`src/rtl/spi_pkg.sv`:
```
// Shared types and widths for the SPI register-access slave.
package spi_pkg;

    localparam int unsigned ADDR_W = 7;
    localparam int unsigned DATA_W = 8;
    localparam int unsigned CNT_W  = 3;

    localparam logic RW_READ  = 1'b1;
    localparam logic RW_WRITE = 1'b0;

    typedef enum logic [1:0] {
        IDLE = 2'd0,
        CMD  = 2'd1,
        DATA = 2'd2
    } spi_state_e;

endpackage

```
`src/rtl/spi_slave_if.sv`:
```
// SPI pins plus the regwrap-side address/data handshake.
interface spi_slave_if;
    import spi_pkg::*;

    logic              sclk;
    logic              cs_n;
    logic              mosi;
    logic              miso;
    logic              miso_oe;
    logic [ADDR_W-1:0] addr;
    logic              addr_dv;
    logic              rw_out;
    logic [DATA_W-1:0] rx_d;
    logic              rxdv;
    logic [DATA_W-1:0] tx_d;

    modport slave (
        input  sclk, cs_n, mosi, tx_d,
        output miso, miso_oe, addr, addr_dv, rw_out, rx_d, rxdv
    );

    modport master (
        output sclk, cs_n, mosi, tx_d,
        input  miso, miso_oe, addr, addr_dv, rw_out, rx_d, rxdv
    );

endinterface

```
`src/rtl/spi_sync.sv`:
```
// Multi-flop synchronizer for one asynchronous input with registered edge pulses.
module spi_sync #(
    parameter int unsigned STAGES  = 2,
    parameter logic        RST_VAL = 1'b0
) (
    input  logic clk,
    input  logic reset,
    input  logic d_i,
    output logic level_o,
    output logic rise_o,
    output logic fall_o
);
    logic [STAGES-1:0] sync_q;
    logic              prev_q;
    logic              rise_q;
    logic              fall_q;

    always_ff @(posedge clk) begin
        if (reset) begin
            sync_q <= {STAGES{RST_VAL}};
            prev_q <= RST_VAL;
            rise_q <= 1'b0;
            fall_q <= 1'b0;
        end else begin
            sync_q <= {sync_q[STAGES-2:0], d_i};
            prev_q <= sync_q[STAGES-1];
            rise_q <= sync_q[STAGES-1] & ~prev_q;
            fall_q <= ~sync_q[STAGES-1] & prev_q;
        end
    end

    assign level_o = sync_q[STAGES-1];
    assign rise_o  = rise_q;
    assign fall_o  = fall_q;

endmodule

```
`src/rtl/spi_slave.sv`:
```
// SPI mode-0 register-access slave: decodes a {rw,addr} command byte, then
// streams write bytes to, or read bytes from, a register wrapper with auto-increment.
module spi_slave
    import spi_pkg::*;
#(
    parameter int unsigned SYNC_STAGES = 2
) (
    input  logic       clk,
    input  logic       reset,
    spi_slave_if.slave bus
);
    localparam logic [CNT_W-1:0] LAST_BIT = CNT_W'(DATA_W - 1);
    localparam logic [2:0]       ARM_CNT  = 3'(SYNC_STAGES + 1);

    logic sclk_rise, sclk_fall, sclk_lvl_unused;
    logic cs_lvl, cs_rise, cs_fall;
    logic mosi_lvl, mosi_rise_unused, mosi_fall_unused;

    spi_state_e        state_q, state_d;
    logic [CNT_W-1:0]  bit_cnt_q, bit_cnt_d;
    logic [DATA_W-2:0] shift_q, shift_d;
    logic [DATA_W-2:0] tx_sh_q, tx_sh_d;
    logic [ADDR_W-1:0] addr_q, addr_d;
    logic [DATA_W-1:0] rxd_q, rxd_d;
    logic              rw_q, rw_d;
    logic              addr_dv_q, addr_dv_d;
    logic              rxdv_q, rxdv_d;
    logic              miso_q, miso_d;
    logic              miso_oe_q, miso_oe_d;
    logic              tx_pend_q, tx_pend_d;
    logic [2:0]        arm_q, arm_d;
    logic [DATA_W-1:0] byte_c;
    logic              armed_c;

    spi_sync #(.STAGES(SYNC_STAGES), .RST_VAL(1'b0)) u_sync_sclk (
        .clk(clk), .reset(reset), .d_i(bus.sclk),
        .level_o(sclk_lvl_unused), .rise_o(sclk_rise), .fall_o(sclk_fall)
    );

    spi_sync #(.STAGES(SYNC_STAGES), .RST_VAL(1'b1)) u_sync_cs (
        .clk(clk), .reset(reset), .d_i(bus.cs_n),
        .level_o(cs_lvl), .rise_o(cs_rise), .fall_o(cs_fall)
    );

    spi_sync #(.STAGES(SYNC_STAGES), .RST_VAL(1'b0)) u_sync_mosi (
        .clk(clk), .reset(reset), .d_i(bus.mosi),
        .level_o(mosi_lvl), .rise_o(mosi_rise_unused), .fall_o(mosi_fall_unused)
    );

    // A frame may start only after cs_n has really been seen high since reset.
    assign armed_c = (arm_q == ARM_CNT);

    always_ff @(posedge clk) begin
        if (reset) state_q <= IDLE;
        else       state_q <= state_d;
    end

    always_comb begin
        state_d = state_q;
        unique case (state_q)
            IDLE:    if (cs_fall && armed_c) state_d = CMD;
            CMD:     if (sclk_rise && bit_cnt_q == LAST_BIT) state_d = DATA;
            DATA:    state_d = DATA;
            default: state_d = IDLE;
        endcase
        if (cs_rise) state_d = IDLE;
    end

    always_comb begin
        bit_cnt_d = bit_cnt_q;
        shift_d   = shift_q;
        tx_sh_d   = tx_sh_q;
        addr_d    = addr_q;
        rxd_d     = rxd_q;
        rw_d      = rw_q;
        addr_dv_d = 1'b0;
        rxdv_d    = 1'b0;
        miso_d    = miso_q;
        miso_oe_d = miso_oe_q;
        tx_pend_d = tx_pend_q;
        arm_d     = arm_q;
        byte_c    = {shift_q, mosi_lvl};

        if (!armed_c) arm_d = cs_lvl ? arm_q + 3'd1 : 3'd0;

        // Write address advances only after its strobe has been presented.
        if (rxdv_q) addr_d = addr_q + ADDR_W'(1);

        if (state_q == IDLE) begin
            bit_cnt_d = '0;
        end else if (!cs_rise) begin
            if (sclk_rise) begin
                shift_d   = byte_c[DATA_W-2:0];
                bit_cnt_d = bit_cnt_q + CNT_W'(1);
                if (bit_cnt_q == LAST_BIT) begin
                    if (state_q == CMD) begin
                        addr_d = byte_c[ADDR_W-1:0];
                        rw_d   = byte_c[DATA_W-1];
                        if (byte_c[DATA_W-1] == RW_READ) begin
                            addr_dv_d = 1'b1;
                            tx_pend_d = 1'b1;
                        end
                    end else if (rw_q == RW_READ) begin
                        addr_d    = addr_q + ADDR_W'(1);
                        addr_dv_d = 1'b1;
                        tx_pend_d = 1'b1;
                    end else begin
                        rxd_d     = byte_c;
                        rxdv_d    = 1'b1;
                        addr_dv_d = 1'b1;
                    end
                end
            end
            if (sclk_fall && state_q == DATA && rw_q == RW_READ) begin
                if (tx_pend_q) begin
                    miso_d    = bus.tx_d[DATA_W-1];
                    tx_sh_d   = bus.tx_d[DATA_W-2:0];
                    miso_oe_d = 1'b1;
                    tx_pend_d = 1'b0;
                end else begin
                    {miso_d, tx_sh_d} = {tx_sh_q, 1'b0};
                end
            end
        end

        if (cs_lvl || state_q == IDLE) begin
            miso_d    = 1'b0;
            miso_oe_d = 1'b0;
            tx_pend_d = 1'b0;
        end
    end

    always_ff @(posedge clk) begin
        if (reset) begin
            bit_cnt_q <= '0;
            shift_q   <= '0;
            tx_sh_q   <= '0;
            addr_q    <= '0;
            rxd_q     <= '0;
            rw_q      <= 1'b0;
            addr_dv_q <= 1'b0;
            rxdv_q    <= 1'b0;
            miso_q    <= 1'b0;
            miso_oe_q <= 1'b0;
            tx_pend_q <= 1'b0;
            arm_q     <= '0;
        end else begin
            bit_cnt_q <= bit_cnt_d;
            shift_q   <= shift_d;
            tx_sh_q   <= tx_sh_d;
            addr_q    <= addr_d;
            rxd_q     <= rxd_d;
            rw_q      <= rw_d;
            addr_dv_q <= addr_dv_d;
            rxdv_q    <= rxdv_d;
            miso_q    <= miso_d;
            miso_oe_q <= miso_oe_d;
            tx_pend_q <= tx_pend_d;
            arm_q     <= arm_d;
        end
    end

    assign bus.miso    = miso_q;
    assign bus.miso_oe = miso_oe_q;
    assign bus.addr    = addr_q;
    assign bus.addr_dv = addr_dv_q;
    assign bus.rw_out  = rw_q;
    assign bus.rx_d    = rxd_q;
    assign bus.rxdv    = rxdv_q;

endmodule

```
`src/flat_wrapper.sv`:
```
// flat-port wrapper written by rule: the top's interface ports become plain ports
module spi_slave_flat import spi_pkg::*;
#(
    parameter int unsigned SYNC_STAGES = 2
)
  (clk, reset, bus_sclk, bus_cs_n, bus_mosi, bus_tx_d, bus_miso, bus_miso_oe, bus_addr, bus_addr_dv, bus_rw_out, bus_rx_d, bus_rxdv);
  spi_slave_if bus_i ();
  input  logic clk;
  input  logic reset;
  input wire logic [$bits(bus_i.sclk)-1:0] bus_sclk;
  input wire logic [$bits(bus_i.cs_n)-1:0] bus_cs_n;
  input wire logic [$bits(bus_i.mosi)-1:0] bus_mosi;
  input wire logic [$bits(bus_i.tx_d)-1:0] bus_tx_d;
  output wire logic [$bits(bus_i.miso)-1:0] bus_miso;
  output wire logic [$bits(bus_i.miso_oe)-1:0] bus_miso_oe;
  output wire logic [$bits(bus_i.addr)-1:0] bus_addr;
  output wire logic [$bits(bus_i.addr_dv)-1:0] bus_addr_dv;
  output wire logic [$bits(bus_i.rw_out)-1:0] bus_rw_out;
  output wire logic [$bits(bus_i.rx_d)-1:0] bus_rx_d;
  output wire logic [$bits(bus_i.rxdv)-1:0] bus_rxdv;
  assign bus_i.sclk = bus_sclk;
  assign bus_i.cs_n = bus_cs_n;
  assign bus_i.mosi = bus_mosi;
  assign bus_i.tx_d = bus_tx_d;
  assign bus_miso = bus_i.miso;
  assign bus_miso_oe = bus_i.miso_oe;
  assign bus_addr = bus_i.addr;
  assign bus_addr_dv = bus_i.addr_dv;
  assign bus_rw_out = bus_i.rw_out;
  assign bus_rx_d = bus_i.rx_d;
  assign bus_rxdv = bus_i.rxdv;
  spi_slave #(.SYNC_STAGES(SYNC_STAGES)) u_core (.clk(clk), .reset(reset), .bus(bus_i));
endmodule
```
`config.mk`:
```
export PLATFORM = ihp-sg13g2
export DESIGN_NAME = spi_slave_flat
export DESIGN_NICKNAME = d
export VERILOG_FILES = /design/src/rtl/spi_pkg.sv /design/src/rtl/spi_slave_if.sv /design/src/rtl/spi_sync.sv /design/src/rtl/spi_slave.sv /design/src/flat_wrapper.sv
export SDC_FILE = /design/constraint.sdc
export NUM_CORES = 1
export LEC_CHECK = 0
export ABC_CLOCK_PERIOD_IN_PS = 1100
export BUFFER_PORTS_ARGS = -buffer_cell sg13g2_buf_2
export CORE_ASPECT_RATIO = 2
export CORE_MARGIN = 20
export CORE_UTILIZATION = 52
export CTS_BUF_LIST = sg13g2_buf_16
export CTS_CLUSTER_DIAMETER = 60
export DETAILED_ROUTE_END_ITERATION = 16
export PLACE_DENSITY = 0.78
export RECOVER_POWER = 50
export SETUP_SLACK_MARGIN = 0.4
export SYNTH_ARGS = -nofsm -noshare
export SYNTH_HDL_FRONTEND = slang
export SYNTH_SLANG_ARGS = --single-unit
export TNS_END_PERCENT = 20
```
`constraint.sdc`:
```
create_clock -name clk -period 1.1 [get_ports clk]
set_input_delay 0.22 -clock clk [delete_from_list [all_inputs] [get_ports clk]]
set_output_delay 0.22 -clock clk [all_outputs]
set_load 0.005 [all_outputs]
```
==> impl_metrics.toml, run 1 <==
[setup_path]
cp_slowest_stage_delay_ps = 210
arrival_ps = 1010
worstPathMaxFanout = 8
criticalPathCategory = "reg2reg"
crit_required_ps = 1130
cp-end-kind = "flop"
crit_chain = "nand2_2 > nor4_2 > buf_8 > buf_2 > nand3_1 > a21oi_1"
worstSetupStartpointType = "flop"
cp_slowest_cell = "dfrbpq_1"

[drt]
wl_metal2_microns = 5224
drt_iter0_drc = 89
vias = 2091
dr.pass1.iters = 4
wl_microns = 8243
wl_per_cell_microns = 21.14
top_layer_used = "Metal4"
viasPerCell = 5.362
dr_wl_metal3_microns = 2662
drc = 0
route.metal4.wl_microns = 357
postRouteAntennaNets = 0

[logic_synthesis]
synth.avg_cell_area_sq_um = 17.29
synth_cell_types = 29
yosysMostFrequentCell = "dfrbpq_1"
synth-seq-cells = 55
ys.flop_type = "dfrbpq_1"
yosys_warnings = 1
yosys.area.top_type = "dfrbpq_1"
ys_seq_area_frac = 0.5729
synthTopCellsByCount = "dfrbpq_1, nand2_1, a21oi_1"
synthTopCellsByArea = "dfrbpq_1, nand2_1, a21oi_1, o21ai_1, nor2_1"
synth_area_sq_um = 4703
synth_top_area_share = 0.5729
syn-instance-count = 272

[place]
gp_congestion = 0.4963
dp_hpwl_microns = 6229
placed_cells = 372
port_buffers = 32

[die]
fp.dieW_microns = 107.2
num_rows = 34
die_h_microns = 174.5
num_io_pins = 33
core_sq_um = 8575
die-area_sq_um = 18710
start_util = 0.5485
taps = 0

[clocking]
clockRootBuffer = "buf_16"
cts_htree_levels = 3
clkSlewWorstSetupHoldPaths_ps = 20
insertion_delay_ps = 160
cts_buffers = 9
cts_buffer_depth = 2
cts.sinks = 55
cts-hold-fix-buffers = 0
cts_tree = "done"

[cells_and_area]
diodes = 0
drive_gt1_frac = 0.1462
syn2layout_area_growth_pct = 29.01
finalNonFillerCells = 390
fin_util = 0.7076
nets = 404

[sta]
slew_viol_final = 0
finalSetupTns_ps = 0
drv_fanout = 0
finalCritPeriodShare = 0.8887
tightest_slew_ps = 208.2
hold_violations = 0
post-route-min-period_ps = 977.6
clock.fmax_ghz = 1.023
rsz0062_at_grt = "true"
setup_viol_count_final = 0
max_slew_margin = 0.9170
finalClockSkew_ps = 3.091

[power]
max-vdd-ir-drop_uv = 14620
p_leak_uw = 0.1886
p_per_area_nw_per_um2 = 753.0

[outcome]
outcome = "finished, final reports clean"

[global_route]
antenna_found_initial = 0
first_global_vias = 2104
grt_overflow_total = 0
grt_usage = 0.06664
grt_pass1_wl_microns = 13240
grt_max_degree = 9

[worst_hold_path]
min_path_type = "in2reg"

[job]
drv_cap = 0
layer usage:
layer / vias up / track usage
Metal1: 1152 / -
Metal4: 0 / 0.009016
Metal5: - / 0
Metal2: 896 / 0.1891
Metal3: 43 / 0.08014
repair_timing:
action	CTS	global route
endpoints found under the setup margin	50	51
pin swaps	12	13
setup buffers	6	2
gates resized for setup	16	15
hold endpoints to repair	0	0
layout make-up:
cell class	count	area [sq um]
Clock inverter	1	5.443
Multi-Input combinational cell	196	1923
Timing Repair Buffer	67	593.3
Sequential cell	55	2700
Tie cell	55	399.2
Clock buffer	9	408.2
Inverter	7	38.10
Fill cell	417	2508
final timing paths:
check / slack (ps) / endpoint / cells past startpoint / from
setup / recovery: 120 / u_core.tx_sh_q[0]$_SDFFE_PP0P_ / 6 / u_core.bus.rw_out$_SDFFE_PP0P_
setup reg to reg: 120 / u_core.tx_sh_q[0]$_SDFFE_PP0P_ / 6 / u_core.bus.rw_out$_SDFFE_PP0P_
hold / removal: 210 / u_core.u_sync_mosi.sync_q[0]$_SDFF_PP0_ / 2 / bus_mosi
hold reg to reg: 240 / u_core.u_sync_cs.rise_o$_SDFF_PP0_ / 1 / u_core.u_sync_cs.prev_q$_SDFF_PP1_
per-stage QoR:
step	hold slack (ps)	total power (uW)	cell area (sq um)	setup slack, ps
floorplan	228.1	2805	5142	99.95
global route	200.6	4668	6067	35.05
CTS	196.0	4597	6029	120.3
global placement	231.4	2838	5519	94.79
detailed placement	232.8	2841	5519	42.77
finish	207.5	4568	6067	122.4
state kept, by name (all words and copies together), names as in the netlist, 2 cells and up:
name                       count
u_core.state_q                 2
u_core.shift_q                 7
u_core.u_sync_cs.sync_q        2
u_core.bus.rx_d                8
u_core.tx_sh_q                 7
u_core.arm_q                   3
u_core.bus.addr                7
u_core.u_sync_sclk.sync_q      2
u_core.u_sync_mosi.sync_q      2
u_core.bit_cnt_q               3
cell usage in the layout (no fill, tap or decap), drive strengths merged, types with 2 or more instances in the layout:
cell / count
tiehi: 55
o21ai: 26
nand4: 4
nand2: 38
nand2b: 6
nor2b: 16
nor2: 20
buf: 76
a22oi: 6
xor2: 7
nor3: 7
dfrbpq: 55
and4: 2
xnor2: 9
nand3: 7
inv: 8
or2: 4
nor4: 4
and3: 2
and2: 5
mux2: 2
a21oi: 29
where the power goes:
part	switching, uW	internal [uW]
logic	54.8	32.9
registers	10.3	2720
clock network	555	1190
total	620	3950
cells by family (layout without fill, tap and decap cells):
family,Yosys count,after routing,share of synthesized area
buffers and inverters,20,84,0.03202
flip-flops,55,55,0.5729
XOR/XNOR,16,16,0.04939
other,1,55,0.001543
multiplexers,2,2,0.007716
AO/OA/AOI/OAI,61,61,0.1199
AND/OR/NAND/NOR,117,117,0.2164
critical path: cells and delay by family, from the launching register on:
kind,cells,cell delay (ps)
buf+inv,2,240
flops,1,210
simple gates,3,320
compound gates,1,80
No activity file was read; power rests on OpenSTA's default activity.
==> run 2, diff against run 1 <==
Settings changed: ABC_CLOCK_PERIOD_IN_PS 1100 to 900, CORE_UTILIZATION 52 to 55.
Clock period 1.1 ns to 0.9 ns, I/O delays scaled along.
==> run 2 against run 1 <==
  * Register-to-register slack worse by 250 ps
  * Cell area up 7.8%
  * The flow now finishes with violations (negative setup slack)
  * Power rose by 22%
  * Utilization up 10 points
  * Fmax shrank 4.4%
  * Worst hold slack worse by 31 ps
  * Die area down 3.8%
  * Non-clock buffer count is 24 higher
  * Highest routed layer unchanged
==> impl_metrics.toml, run 2 (same netlist as run 1, synthesis figures left out) <==
[clocking]
cts_tree = "done"
cts_buffer_depth = 2
insertion_delay_ps = 160
cts_htree_levels = 3
cts.sinks = 55
clockRootBuffer = "buf_16"
cts_buffers = 9
cts-hold-fix-buffers = 0
clkSlewWorstSetupHoldPaths_ps = 20

[sta]
rsz0062_at_grt = "true"
post-route-min-period_ps = 1023
clock.fmax_ghz = 0.9774
slew_viol_final = 0
holdWs_ps = 176.9
finalCritPeriodShare = 1.137
timing.final.ws_setup_ps = -123.1
drv_fanout = 0
max_slew_margin = 0.9092
setup_viol_count_final = 20
tightest_slew_ps = 227.7
finalClockSkew_ps = 3.073
hold_violations = 0

[place]
dp_hpwl_microns = 6514
gp_congestion = 0.4715
port_buffers = 32

[power]
p_per_area_nw_per_um2 = 854.7
power_frac_clock = 0.380
max-vdd-ir-drop_uv = 8148
p_leak_uw = 0.1443
combPwrFrac = 0.022
total_power_uw = 5591
p_switching_uw = 752.9
sw_frac_of_total = 0.1347
p_seq_frac = 0.599
power.internal_uw = 4838

[setup_path]
crit_chain = "nor2b_2 > nand4_1 > buf_4 > o21ai_1 > buf_1 > nand2b_1 > o21ai_1"
cpMostUsedCell = "o21ai_1"
cp.buffers_inverters = 2
reg2reg_depth = 7
worstPathMaxFanout = 6
cp-end-kind = "flop"
cp_slowest_stage_delay_ps = 180
path_depth = 7
criticalPathCategory = "reg2reg"
worstSetupStartpointType = "flop"
arrival_ps = 1060
cp_top_family = "simple AND/OR/NAND/NOR gates"
crit_required_ps = 940
r2r_slack_ps = -120
cp_slowest_cell = "dfrbpq_1"

[cells_and_area]
fin_util = 0.8092
layout_commonest_cell = "tiehi"
most-common-layout-cells = "tiehi, dfrbpq_1, buf_1"
diodes = 0
largest_reg_flops = 8
nets = 428
drive_gt1_frac = 0.2585
syn2layout_area_growth_pct = 39.08

[drt]
viasPerCell = 5.529
postRouteAntennaNets = 0
wl_per_cell_microns = 22.68
wl_microns = 9389
drt_iter0_drc = 178
drc = 0
dr.pass1.iters = 4
vias = 2289

[global_route]
grt_overflow_total = 0
antenna_found_initial = 0
grt_max_degree = 9
first_global_vias = 2122
grt_pass1_wl_microns = 13950
grt_usage = 0.07312

[outcome]
outcome = "finished, violations left"
violations = "negative setup slack"

[die]
start_util = 0.5818
die_h_microns = 170.8
fp.dieW_microns = 105.4
num_rows = 33
core_sq_um = 8083
die-area_sq_um = 18000
num_io_pins = 33
taps = 0

[worst_hold_path]
hold_depth = 2
min_path_type = "in2reg"

[job]
drv_cap = 0
-- run 2: layout make-up --
type	count	area [sq um]
clock buffer	9	408.2
clock inverter	1	5.443
fill	320	1542
inverter	7	38.10
multi-input combinational	196	1983
sequential	55	2718
tie	55	399.2
timing repair buffer	91	988.8
-- run 2: final timing paths --
kind,startpoint,end
max,u_core.u_sync_sclk.rise_o$_SDFF_PP0_,u_core.bus.addr[5]$_SDFF_PP0_
min,bus_sclk,u_core.u_sync_sclk.sync_q[0]$_SDFF_PP0_
max reg2reg,u_core.u_sync_sclk.rise_o$_SDFF_PP0_,u_core.bus.addr[5]$_SDFF_PP0_
min reg2reg,u_core.u_sync_sclk.prev_q$_SDFF_PP0_,u_core.u_sync_sclk.rise_o$_SDFF_PP0_
-- run 2: layer usage --
layer,global-route usage,wire length (microns),vias to the layer above
Metal1,-,-,1202
Metal2,0.2386,5825,993
Metal4,0.001094,728,0
Metal3,0.07498,2835,94
Metal5,0,0,-
-- run 2: repair_timing --
item / in CTS / in global routing
pin swaps: 26 / 27
endpoints found under the hold margin: 0 / 0
setup endpoints to repair: 75 / 73
setup buffers: 1 / 7
gates resized for setup: 39 / 31
-- run 2: metrics by stage --
step / setup TNS [ps] / cell area [sq um] / std cells / worst slack, ps
2_1_floorplan: -1086 / 5142 / 326 / -100.1
3_3_place_gp: -566.4 / 5752 / 396 / -45.03
3_5_place_dp: -1260 / 5752 / 396 / -84.86
4_1_cts: -1131 / 6356 / 407 / -92.75
5_1_grt: -3228 / 6541 / 414 / -185.7
6_report: -1632 / 6541 / 414 / -123.1
-- run 2: power by group through the flow --
stage | logic, uW | clock network [uW] | registers [uW]
floorplan | 65.8 | 0 | 3360
global placement | 100 | 0 | 3370
detailed placement | 102 | 0 | 3370
CTS | 113 | 2150 | 3350
global route | 138 | 2240 | 3350
finish | 122 | 2120 | 3350
==> run 3, diff against run 2 <==
Settings changed: PLACE_DENSITY 0.78 to 0.86.
==> run 3 against run 2 <==
  * The flow still finishes with violations (negative setup slack)
  * Register-to-register slack gained 40 ps
  * Cell count grew 0.48%
  * Cell area shrank 0.11%
  * Critical endpoint unchanged
  * Highest routed layer is now Metal5
==> impl_metrics.toml, run 3 (same netlist as run 1, synthesis figures left out) <==
[setup_path]
cpMostUsedCell = "o21ai_1"
worstSetupStartpointType = "flop"
cp.buffers_inverters = 2
crit_chain = "nor2b_2 > nand4_1 > buf_4 > o21ai_1 > buf_1 > nand2b_1 > o21ai_1"
cp_top_family = "simple AND/OR/NAND/NOR gates"
cp_slowest_stage_delay_ps = 180
cp_slowest_cell = "dfrbpq_2"
worstPathMaxFanout = 7
crit_required_ps = 940
cp-end-kind = "flop"
arrival_ps = 1030
criticalPathCategory = "reg2reg"

[cells_and_area]
syn2layout_area_growth_pct = 38.93
most-common-layout-cells = "tiehi, dfrbpq_1, buf_1"
seq_area_sq_um = 2722
layout_commonest_cell = "tiehi"
largest_reg_flops = 8
fin_area_sq_um = 6534
multi_input_comb_area_sq_um = 2001
diodes = 0
nets = 424
drive_gt1_frac = 0.2716
nFillCells = 300

[drt]
drc = 0
vias = 2324
drt_iter0_drc = 115
dr_wl_metal3_microns = 2881
wl_per_cell_microns = 22.92
wl_microns = 9534
wl_metal2_microns = 5822
viasPerCell = 5.587
postRouteAntennaNets = 0
dr.pass1.iters = 4
route.metal4.wl_microns = 799

[clocking]
cts_htree_levels = 3
cts_buffers = 9
clkSlewWorstSetupHoldPaths_ps = 20
cts_tree = "done"
cts_buffer_depth = 2
insertion_delay_ps = 160
cts.sinks = 55
clockRootBuffer = "buf_16"
cts-hold-fix-buffers = 0

[power]
p_per_area_nw_per_um2 = 867.4
max-vdd-ir-drop_uv = 6192
power.internal_uw = 4860
p_leak_uw = 0.1508
combPwrFrac = 0.022
p_seq_frac = 0.591
power_frac_clock = 0.388
sw_frac_of_total = 0.1424
p_switching_uw = 807.2

[sta]
finalClockSkew_ps = 3.334
post-route-min-period_ps = 985.7
setup_viol_count_final = 21
drv_fanout = 0
max_slew_margin = 0.9148
rsz0062_at_grt = "true"
clock.fmax_ghz = 1.015
hold_violations = 0
slew_viol_final = 0
tightest_slew_ps = 213.6
finalCritPeriodShare = 1.095
timing.final.ws_setup_ps = -85.65
finalSetupTns_ps = -969.9

[die]
taps = 0
die-area_sq_um = 18000
num_rows = 33
num_io_pins = 33
start_util = 0.5818
die_h_microns = 170.8
core_sq_um = 8083
fp.dieW_microns = 105.4

[place]
dp_hpwl_microns = 6653
place_area_sq_um = 5732
gp_congestion = 0.4762
port_buffers = 32

[global_route]
antenna_found_initial = 0
grt_pass1_wl_microns = 13850
grt_usage = 0.07389
grt_max_degree = 9
grt_overflow_total = 0
first_global_vias = 2067

[job]
drv_cap = 0

[outcome]
outcome = "finished, violations left"
violations = "negative setup slack"

[worst_hold_path]
min_path_type = "in2reg"
run 3: cell count changes in the layout (fill, tap and decap cells not counted), moves of 2 or more:
cell	previous run	this run
buf_8	12	10
dfrbpq_1	42	40
nor2_2	3	7
nor2_1	17	13
inv_1	8	12
dfrbpq_2	13	15
run 3: metrics by stage:
stage	std cells	setup slack [ps]	utilization	total power [uW]	hold slack, ps
after detailed placement	396	-107.9	0.7091	3479	241.2
after floorplan	326	-100.1	-	3428	228.1
after global routing	416	-173.1	0.8083	5786	143.2
after global placement	396	-37.66	0.7091	3474	232.3
after CTS	412	-69.61	0.7834	5675	155.9
final	416	-85.65	0.8083	5667	168.4
run 3: timing repair:
item / CTS / global route
endpoints found under the setup margin: 74 / 73
gates cloned: 0 / 0
pin swaps: 16 / 19
resized for setup: 36 / 44
setup buffers: 0 / 4
run 3: path summary, 6_finish.rpt:
check / startpoint / endpoint / slack [ps] / cells past startpoint
hold reg to reg: u_core.u_sync_cs.prev_q$_SDFF_PP1_ / u_core.u_sync_cs.rise_o$_SDFF_PP0_ / 260 / 1
setup reg to reg: u_core.u_sync_sclk.rise_o$_SDFF_PP0_ / u_core.bus.addr[5]$_SDFF_PP0_ / -90 / 7
hold / removal: bus_mosi / u_core.u_sync_mosi.sync_q[0]$_SDFF_PP0_ / 170 / 2
setup / recovery: u_core.u_sync_sclk.rise_o$_SDFF_PP0_ / u_core.bus.addr[5]$_SDFF_PP0_ / -90 / 7
run 3: per-layer routing:
metal,vias up,track usage,part of all wire
Metal1,1196,-,-
Metal2,1023,0.2413,0.61
Metal3,102,0.07539,0.30
Metal4,3,0.001368,0.084
Metal5,-,0,0.0033
run 3: power groups by stage:
stage	registers, uW	clock network, uW	logic, uW
2_1_floorplan	3360	0	65.8
3_3_place_gp	3370	0	108
3_5_place_dp	3370	0	112
6_report	3350	2200	123
4_1_cts	3350	2210	116
5_1_grt	3350	2300	137
run 3: cell type report:
class                           instances  area share
Timing Repair Buffer                   87      0.1408
Sequential cell                        55      0.4166
Tie cell                               55     0.06109
Inverter                                7    0.006943
Clock buffer                            9     0.06248
Multi-Input combinational cell        196      0.3063
Clock inverter                          7    0.005832
